[src/rtl/operator_queue.sv]
// -----------------------------------------------------------------------------
// operator_queue
//   Samples the control unit's operator bus (valid bit in the MSB, operator code
//   below it) and queues captured codes in a DEPTH-entry FIFO. The ALU
//   sequencer drains the queue at its own pace. The block also holds the last
//   captured code, keeps an occupancy count and raises a sticky overflow flag.
//
// Parameters
//   OP_W       operator code width
//   DEPTH      queue entries (power of 2, >= 2)
//   EDGE_MODE  1: capture on rising edge of valid; 0: capture while valid high
//
// Ports
//   clk            system clock, all state changes on posedge
//   reset          synchronous, active-high
//   operatorPulse  [OP_W] valid, [OP_W-1:0] operator code
//   clear          synchronous flush of queue, storeOp and overflow
//   pop            consumer takes opOut this cycle (ignored when empty)
//   storeOp        most recently captured operator code
//   opOut          queue head, 0 when empty
//   opValid        queue non-empty
//   count          occupancy 0..DEPTH
//   full           count == DEPTH
//   overflow       sticky: a capture was dropped while full
// -----------------------------------------------------------------------------
module operator_queue #(
  parameter int OP_W      = 4,
  parameter int DEPTH     = 4,
  parameter int EDGE_MODE = 1
) (
  input  logic                       clk,
  input  logic                       reset,
  input  logic [OP_W:0]              operatorPulse,
  input  logic                       clear,
  input  logic                       pop,
  output logic [OP_W-1:0]            storeOp,
  output logic [OP_W-1:0]            opOut,
  output logic                       opValid,
  output logic [$clog2(DEPTH):0]     count,
  output logic                       full,
  output logic                       overflow
);

  localparam int AW = $clog2(DEPTH);
  localparam int CW = AW + 1;
  localparam logic [CW-1:0] DEPTH_C = CW'(DEPTH);

  typedef enum logic [1:0] {
    ST_EMPTY,
    ST_PARTIAL,
    ST_FULL
  } occ_state_t;

  occ_state_t         state_reg;
  logic [AW-1:0]      rd_ptr_reg;
  logic [AW-1:0]      wr_ptr_reg;
  logic [CW-1:0]      count_reg;
  logic [CW-1:0]      count_next;
  logic [OP_W-1:0]    store_reg;
  logic               overflow_reg;
  logic               v_d_reg;
  logic [OP_W-1:0]    mem [DEPTH];

  logic               v;
  logic [OP_W-1:0]    code;
  logic               cap;
  logic               not_empty;
  logic               is_full;
  logic               pop_eff;
  logic               push;

  assign v         = operatorPulse[OP_W];
  assign code      = operatorPulse[OP_W-1:0];
  assign cap       = (EDGE_MODE != 0) ? (v & ~v_d_reg) : v;
  assign not_empty = (state_reg != ST_EMPTY);
  assign is_full   = (state_reg == ST_FULL);

  // A pop frees the head slot in the same cycle, so a full queue still
  // accepts a capture when the consumer pops alongside it.
  assign pop_eff    = pop & not_empty & ~clear;
  assign push       = cap & ~clear & (~is_full | pop_eff);
  assign count_next = count_reg + CW'(push) - CW'(pop_eff);

  // Queue storage: one register per entry, written only on a push to its slot.
  generate
    for (genvar gi = 0; gi < DEPTH; gi++) begin : g_entry
      always_ff @(posedge clk) begin
        if (push && (wr_ptr_reg == AW'(gi))) begin
          mem[gi] <= code;
        end
      end
    end
  endgenerate

  always_ff @(posedge clk) begin
    if (reset) begin
      state_reg    <= ST_EMPTY;
      rd_ptr_reg   <= '0;
      wr_ptr_reg   <= '0;
      count_reg    <= '0;
      store_reg    <= '0;
      overflow_reg <= 1'b0;
      // Starting high means a valid bit held across reset release is not an edge.
      v_d_reg      <= 1'b1;
    end else begin
      v_d_reg <= v;
      if (clear) begin
        state_reg    <= ST_EMPTY;
        rd_ptr_reg   <= '0;
        wr_ptr_reg   <= '0;
        count_reg    <= '0;
        store_reg    <= '0;
        overflow_reg <= 1'b0;
      end else begin
        // storeOp follows every capture, even one dropped for lack of space.
        if (cap) begin
          store_reg <= code;
        end
        if (cap && is_full && !pop_eff) begin
          overflow_reg <= 1'b1;
        end
        if (push) begin
          wr_ptr_reg <= wr_ptr_reg + AW'(1);
        end
        if (pop_eff) begin
          rd_ptr_reg <= rd_ptr_reg + AW'(1);
        end
        count_reg <= count_next;
        if (count_next == '0) begin
          state_reg <= ST_EMPTY;
        end else if (count_next == DEPTH_C) begin
          state_reg <= ST_FULL;
        end else begin
          state_reg <= ST_PARTIAL;
        end
      end
    end
  end

  assign storeOp  = store_reg;
  assign opOut    = not_empty ? mem[rd_ptr_reg] : '0;
  assign opValid  = not_empty;
  assign count    = count_reg;
  assign full     = is_full;
  assign overflow = overflow_reg;

endmodule

[config.mk]
export PLATFORM = ihp-sg13g2
export DESIGN_NAME = operator_queue
export DESIGN_NICKNAME = d
export VERILOG_FILES = /design/src/rtl/operator_queue.sv
export SDC_FILE = /design/constraint.sdc
export NUM_CORES = 1
export LEC_CHECK = 0
export BUFFER_PORTS_ARGS = -buffer_cell sg13g2_buf_2
export CORE_MARGIN = 20
export CORE_UTILIZATION = 50
export DETAILED_ROUTE_END_ITERATION = 8
export PLACE_DENSITY_LB_ADDON = 0.3
export SLEW_MARGIN = 40
export SYNTH_ARGS = -nofsm -noshare
export SYNTH_HDL_FRONTEND = slang
export SYNTH_SLANG_ARGS = --single-unit
[constraint.sdc]
create_clock -name clk -period 1.24 [get_ports clk]
set_input_delay 0.062 -clock clk [delete_from_list [all_inputs] [get_ports clk]]
set_output_delay 0.062 -clock clk [all_outputs]
set_load 0.03 [all_outputs]
==> results of run 1 <==
[layout by cell type, fill, tap and decap left out, types with 2 or more instances in the layout]
cell / n
mux4_1: 4
nand3_1: 4
tiehi: 33
and2_1: 5
xnor2_1: 4
nor2b_1: 2
inv_1: 12
dfrbpq_1: 33
nor2b_2: 2
buf_4: 10
or2_1: 2
buf_2: 22
xor2_1: 2
nor3_2: 2
o21ai_1: 2
nor3_1: 3
nor2_1: 10
mux2_1: 17
a21oi_1: 7
buf_1: 11
nand2_1: 11
nand4_1: 2
nand2b_1: 2
[logic make-up (layout without fill, tap and decap cells)]
family / Yosys count / count (layout)
compound gates: 13 / 13
buf+inv: 13 / 55
mux: 21 / 21
simple gates: 53 / 53
flops: 33 / 33
xor+xnor: 6 / 6
other cells: 1 / 33
[layout make-up]
class	instances	area, µm²
multi-input combinational	93	1180
inverter	5	27.2
sequential	33	1620
fill	273	1920
timing repair buffer	34	294
clock buffer	9	131
clock inverter	7	38.1
tie	33	240
[critical path: cells and delay by family, from the launching register on]
family | cells | cell delay, ns
multiplexers | 1 | 0.19
flip-flops | 1 | 0.22
AND/OR/NAND/NOR | 4 | 0.63
[path summary, 6_finish.rpt]
kind,start,depth (start not counted),slack [ns],to
setup / recovery,state_reg[1]$_SDFF_PP0_,5,0.09,mem[0][1]$_DFFE_PP_
hold / removal,reset,2,0.03,v_d_reg$_SDFF_PP1_
setup reg to reg,state_reg[1]$_SDFF_PP0_,5,0.09,mem[0][1]$_DFFE_PP_
hold reg to reg,overflow$_SDFFE_PP0P_,2,0.30,overflow$_SDFFE_PP0P_
[through the flow]
step | std cells | setup WS [ns]
global route | 214 | -0.0182
global placement | 193 | 0.0796
finish | 214 | 0.0948
floorplan | 172 | 0.172
CTS | 211 | 0.100
detailed placement | 193 | 0.0227
[layer usage]
metal / vias up / track usage / wire (µm)
Metal2: 483 / 0.144 / 2850
Metal5: - / 0 / 0
Metal1: 622 / - / -
Metal3: 17 / 0.0758 / 1880
Metal4: 0 / 0 / 42
[timing repair]
| item | CTS | global route |
|---|---|---|
| endpoints found under the setup margin | 4 | 3 |
| hold buffers | 0 | 0 |
| setup buffers | 2 | 3 |
| pin swaps | 1 | 3 |
[power groups by stage]
stage	Combinational (W)	Sequential (W)	Clock, W
final	0.000108	0.00150	0.000554
after global routing	0.000121	0.00150	0.000612
after CTS	0.000108	0.00150	0.000569
after detailed placement	0.000107	0.00152	0
after global placement	0.000103	0.00151	0
after floorplan	0.0000771	0.00151	0
==> flow_metrics.py, run 1 <==
metrics = {
    "run_status": {
        "outcome": "completed",
    },
    "pwr": {
        "power_w": 0.00216,
        "swShare": 0.155,
        "seq_power_share": 0.694,
        "total_leakage_power_nw": 136,
        "p_clk_frac": 0.256,
        "p_per_area_nw_per_um2": 613,
        "p_comb_frac": 0.050,
        "vdd_drop_max_v": 0.00246,
        "internal-power_w": 0.00183,
        "power.net_switching_w": 0.000336,
    },
    "die": {
        "die_x_um": 116,
        "core-area_um2": 5450,
        "tapCellCount": 0,
        "dieArea_um2": 13500,
        "start_util": 0.532,
        "die_y_um": 116,
        "fp-row-count": 19,
        "pin_count": 23,
    },
    "yosys": {
        "synth.avg_cell_area_um2": 20.7,
        "synth_seq_area_share": 0.558,
        "synth_area_leader_cell": "dfrbpq_1",
        "synth_comb_area_leader": "simple AND/OR/NAND/NOR gates",
        "synth.area.mux_share": 0.159,
        "mappedNetlistArea_um2": 2900,
        "syn_inst": 140,
        "synth_top_area_frac": 0.558,
        "synth-seq-cells": 33,
        "synthXorXnorAreaFrac": 0.0300,
        "ys_types": 35,
        "ys_warn_count": 1,
        "synth.most_common_cell": "dfrbpq_1",
        "synth_compound_area_frac": 0.0463,
        "synth_area_leaders": "dfrbpq_1, mux2_1, mux4_1",
        "synth_ff_type": "dfrbpq_1",
        "yosys.area_share.simple": 0.172,
        "synth_common_cells": "dfrbpq_1, mux2_1, nand2_1",
    },
    "clock_network": {
        "cts_tree": "built",
        "clockBufferDepth": 2,
        "cts.sinks": 33,
        "clk_latency_ns": 0.22,
        "cts_buffers": 9,
        "ctsResizeCount": 0,
        "root_buffer": "buf_4",
        "clk_pin_slew_ns": 0.04,
        "cts_max_level": 3,
    },
    "sta": {
        "fmax_mhz": 873,
        "clock_skew_ns": 0.00483,
        "whs_ns": 0.0277,
        "drv_fanout": 0,
        "finalHoldViolCount": 0,
        "setup_violations": 0,
        "fin_crit_ns": 1.15,
        "drv_slew": 0,
        "fin_crit_sh": 0.924,
        "slew_headroom": 0.919,
        "tns_ns": 0,
        "tightest_slew_ns": 0.203,
    },
    "route": {
        "avgViaCountPerCell": 5.24,
        "drt_iter0_drc": 96,
        "dr_total_vias": 1122,
        "dr.pass1.iters": 4,
        "wire_per_inst_um": 22.3,
        "drc_errors": 0,
        "totalWireLength_um": 4770,
        "ant_nets": 0,
    },
    "grt": {
        "grt_pass1_vias": 1194,
        "grt_pass1_wl_um": 7750,
        "antenna_found_initial": 0,
        "grt_util_all_layers": 0.0526,
        "grt_overflow_total": 0,
        "grt_max_degree": 9,
    },
    "setup_path": {
        "arrival_ns": 1.25,
        "end_kind": "register",
        "worstPathMaxFanout": 4,
        "crit_type": "register to register",
        "path_cells": "nor2b_2, and2_2, nor4_1, and2_1, mux2_1",
        "max_stage_delay_ns": 0.22,
        "worstPathRequired_ns": 1.34,
        "cp_slowest_cell": "dfrbpq_1",
        "critPathLaunchType": "register",
    },
    "final_layout": {
        "largest_register_ffs": 16,
        "drive_gt1_frac": 0.192,
        "antennaDiodeCount": 0,
        "layout.nets": 218,
        "fin_util": 0.648,
        "final_area_um2": 3530,
        "area_delta_synth_final_pct": 21.7,
    },
    "place": {
        "io_buffers": 22,
        "postPlaceCellArea_um2": 3310,
        "routabilityCongestion": 0.509,
        "hpwl_um": 3720,
    },
    "flow_run": {
        "maxCapViolCount": 0,
    },
    "min_path": {
        "min_path_type": "input pin to register",
    },
}
Power figures use the tool's default switching activity.
==> inputs of run 2 (changes only) <==
- CORE_MARGIN: 20 -> 24
- CORE_UTILIZATION: 50 -> 38
==> run 2 against run 1 <==
  * First-iteration DRC count decreased by 22%
  * Combinational power barely moved
  * Sequential cell count did not move
  * Die area up 36%
  * Power up 0.11%
==> flow_metrics.py, run 2 (synthesis results as in run 1) <==
metrics = {
    "grt": {
        "grt_pass1_wl_um": 7930,
        "antenna_found_initial": 0,
        "grt_util_all_layers": 0.0413,
        "grt_overflow_total": 0,
        "grt_max_degree": 9,
        "grt_pass1_vias": 1205,
    },
    "final_layout": {
        "area_delta_synth_final_pct": 22.0,
        "drive_gt1_frac": 0.192,
        "nFillCells": 442,
        "antennaDiodeCount": 0,
        "layout.nets": 218,
        "largest_register_ffs": 16,
        "layout_common_cells": "dfrbpq_1, tiehi, buf_2",
    },
    "setup_path": {
        "cp_slowest_cell": "or4_1",
        "worstPathMaxFanout": 8,
        "worst-r2r-setup-slack_ns": 0.1,
        "worstPathRequired_ns": 1.34,
        "critPathBufInv": 1,
        "critPathLaunchType": "register",
        "cp.depth": 6,
        "crit_start": "v_d_reg$_SDFF_PP1_",
        "arrival_ns": 1.25,
        "crit_type": "register to register",
        "worstReg2RegEnd": "state_reg[1]$_SDFF_PP0_",
        "path_cells": "nand2b_2, o21ai_1, a221oi_1, buf_1, or4_1, a21oi_2",
        "cp-endpoint": "state_reg[1]$_SDFF_PP0_",
        "max_stage_delay_ns": 0.22,
        "r2r_cells": 6,
        "crit-reg2reg-launch": "v_d_reg$_SDFF_PP1_",
        "cp_top_family": "simple AND/OR/NAND/NOR gates",
        "end_kind": "register",
    },
    "route": {
        "wl_metal4_um": 81,
        "avgViaCountPerCell": 5.33,
        "routedLengthmetal2_um": 2800,
        "dr_wl_metal3_um": 2220,
        "totalWireLength_um": 5100,
        "dr.pass1.iters": 4,
        "top_signal_layer_used": "Metal4",
        "dr_total_vias": 1141,
        "ant_nets": 0,
        "drc_errors": 0,
        "drt_iter0_drc": 75,
        "wire_per_inst_um": 23.8,
    },
    "sta": {
        "clock_skew_ns": 0.00357,
        "tns_ns": 0,
        "rsz0062_at_grt": "no",
        "worst_slack_ns": 0.0959,
        "setup_violations": 0,
        "finalHoldViolCount": 0,
        "drv_slew": 0,
        "drv_fanout": 0,
        "tightest_slew_ns": 0.212,
        "fin_crit_ns": 1.14,
        "fin_crit_sh": 0.923,
        "slew_headroom": 0.915,
        "fmax_mhz": 874,
    },
    "clock_network": {
        "cts_tree": "built",
        "root_buffer": "buf_4",
        "cts_max_level": 3,
        "clk_latency_ns": 0.22,
        "ctsResizeCount": 0,
        "clockBufferDepth": 2,
        "cts_buffers": 9,
        "clk_pin_slew_ns": 0.04,
        "cts.sinks": 33,
    },
    "place": {
        "post-place-ws_ns": 0.0563,
        "hpwl_um": 3960,
        "io_buffers": 22,
        "routabilityCongestion": 0.471,
    },
    "pwr": {
        "power_w": 0.00216,
        "p_comb_frac": 0.051,
        "swShare": 0.156,
        "power.net_switching_w": 0.000337,
        "total_leakage_power_nw": 241,
        "p_clk_frac": 0.255,
        "vdd_drop_max_v": 0.00238,
        "seq_power_share": 0.694,
        "internal-power_w": 0.00183,
        "p_per_area_nw_per_um2": 612,
    },
    "flow_run": {
        "maxCapViolCount": 0,
    },
    "die": {
        "core-area_um2": 7220,
        "tapCellCount": 0,
        "start_util": 0.401,
        "die_x_um": 135,
        "pin_count": 23,
        "fp-row-count": 22,
        "die_y_um": 135,
        "dieArea_um2": 18300,
    },
    "min_path": {
        "min_path_type": "input pin to register",
    },
    "run_status": {
        "outcome": "completed",
    },
}
==> run 2: changes by cell type in the layout (fill, tap and decap cells not counted), sizes merged <==
| cell | delta |
|---|---|
| buf | -1 |
| dlygate4sd3 | +1 |
==> run 2: cell type report <==
cell class,instances,area [µm²],share of cell area
inverter,5,27.2,0.00770
clock inverter,7,38.1,0.0108
sequential,33,1620,0.457
timing repair buffer,34,303,0.0857
clock buffer,9,131,0.0369
tie,33,240,0.0677
multi-input combinational,93,1180,0.334
==> run 2: what timing repair did <==
action / 4_1_cts / 5_1_grt
hold buffers: 0 / 1
endpoints found under the setup margin: 0 / 4
endpoints found under the hold margin: 0 / 1
setup buffers: 0 / 1
==> run 2: per-stage QoR <==
stage	util	instance area, µm²	std cells	hold WS (ns)
after floorplan	-	3130	172	0.167
after global placement	0.462	3340	196	0.246
after detailed placement	0.462	3340	196	0.249
after CTS	0.485	3510	212	0.00937
after global routing	0.489	3540	214	0.0282
final	0.489	3540	214	0.0473
==> run 2: layer usage <==
| layer | global-route usage | up-vias |
|---|---|---|
| Metal3 | 0.0660 | 25 |
| Metal1 | - | 625 |
| Metal5 | 0 | - |
| Metal4 | 0 | 0 |
| Metal2 | 0.104 | 491 |
==> run 2: worst min-delay path by stage <==
| stage | startpoint | endpoint | slack [ns] | cells after the start |
|---|---|---|---|---|
| CTS | reset | v_d_reg$_SDFF_PP1_ | 0.009 | 2 |
| global route | operatorPulse[4] | v_d_reg$_SDFF_PP1_ | 0.03 | 2 |
| floorplan | operatorPulse[1] | storeOp[1]$_SDFFE_PP0P_ | 0.17 | 2 |
| detailed placement | reset | v_d_reg$_SDFF_PP1_ | 0.25 | 2 |
| finish | operatorPulse[4] | v_d_reg$_SDFF_PP1_ | 0.05 | 2 |
| global placement | reset | v_d_reg$_SDFF_PP1_ | 0.25 | 2 |
==> run 2: worst register-to-register path: cells and delay by family (launching register included) <==
family / cells / stage delay, ns
buf+inv: 1 / 0.15
compound gates: 3 / 0.28
flops: 1 / 0.19
simple gates: 2 / 0.40
==> run 2: power groups by stage <==
stage	registers, W	logic, W	clock network [W]
2_1_floorplan	0.00151	0.0000771	0
3_3_place_gp	0.00152	0.000103	0
3_5_place_dp	0.00152	0.000107	0
4_1_cts	0.00150	0.000108	0.000572
5_1_grt	0.00150	0.000122	0.000615
6_report	0.00150	0.000110	0.000553
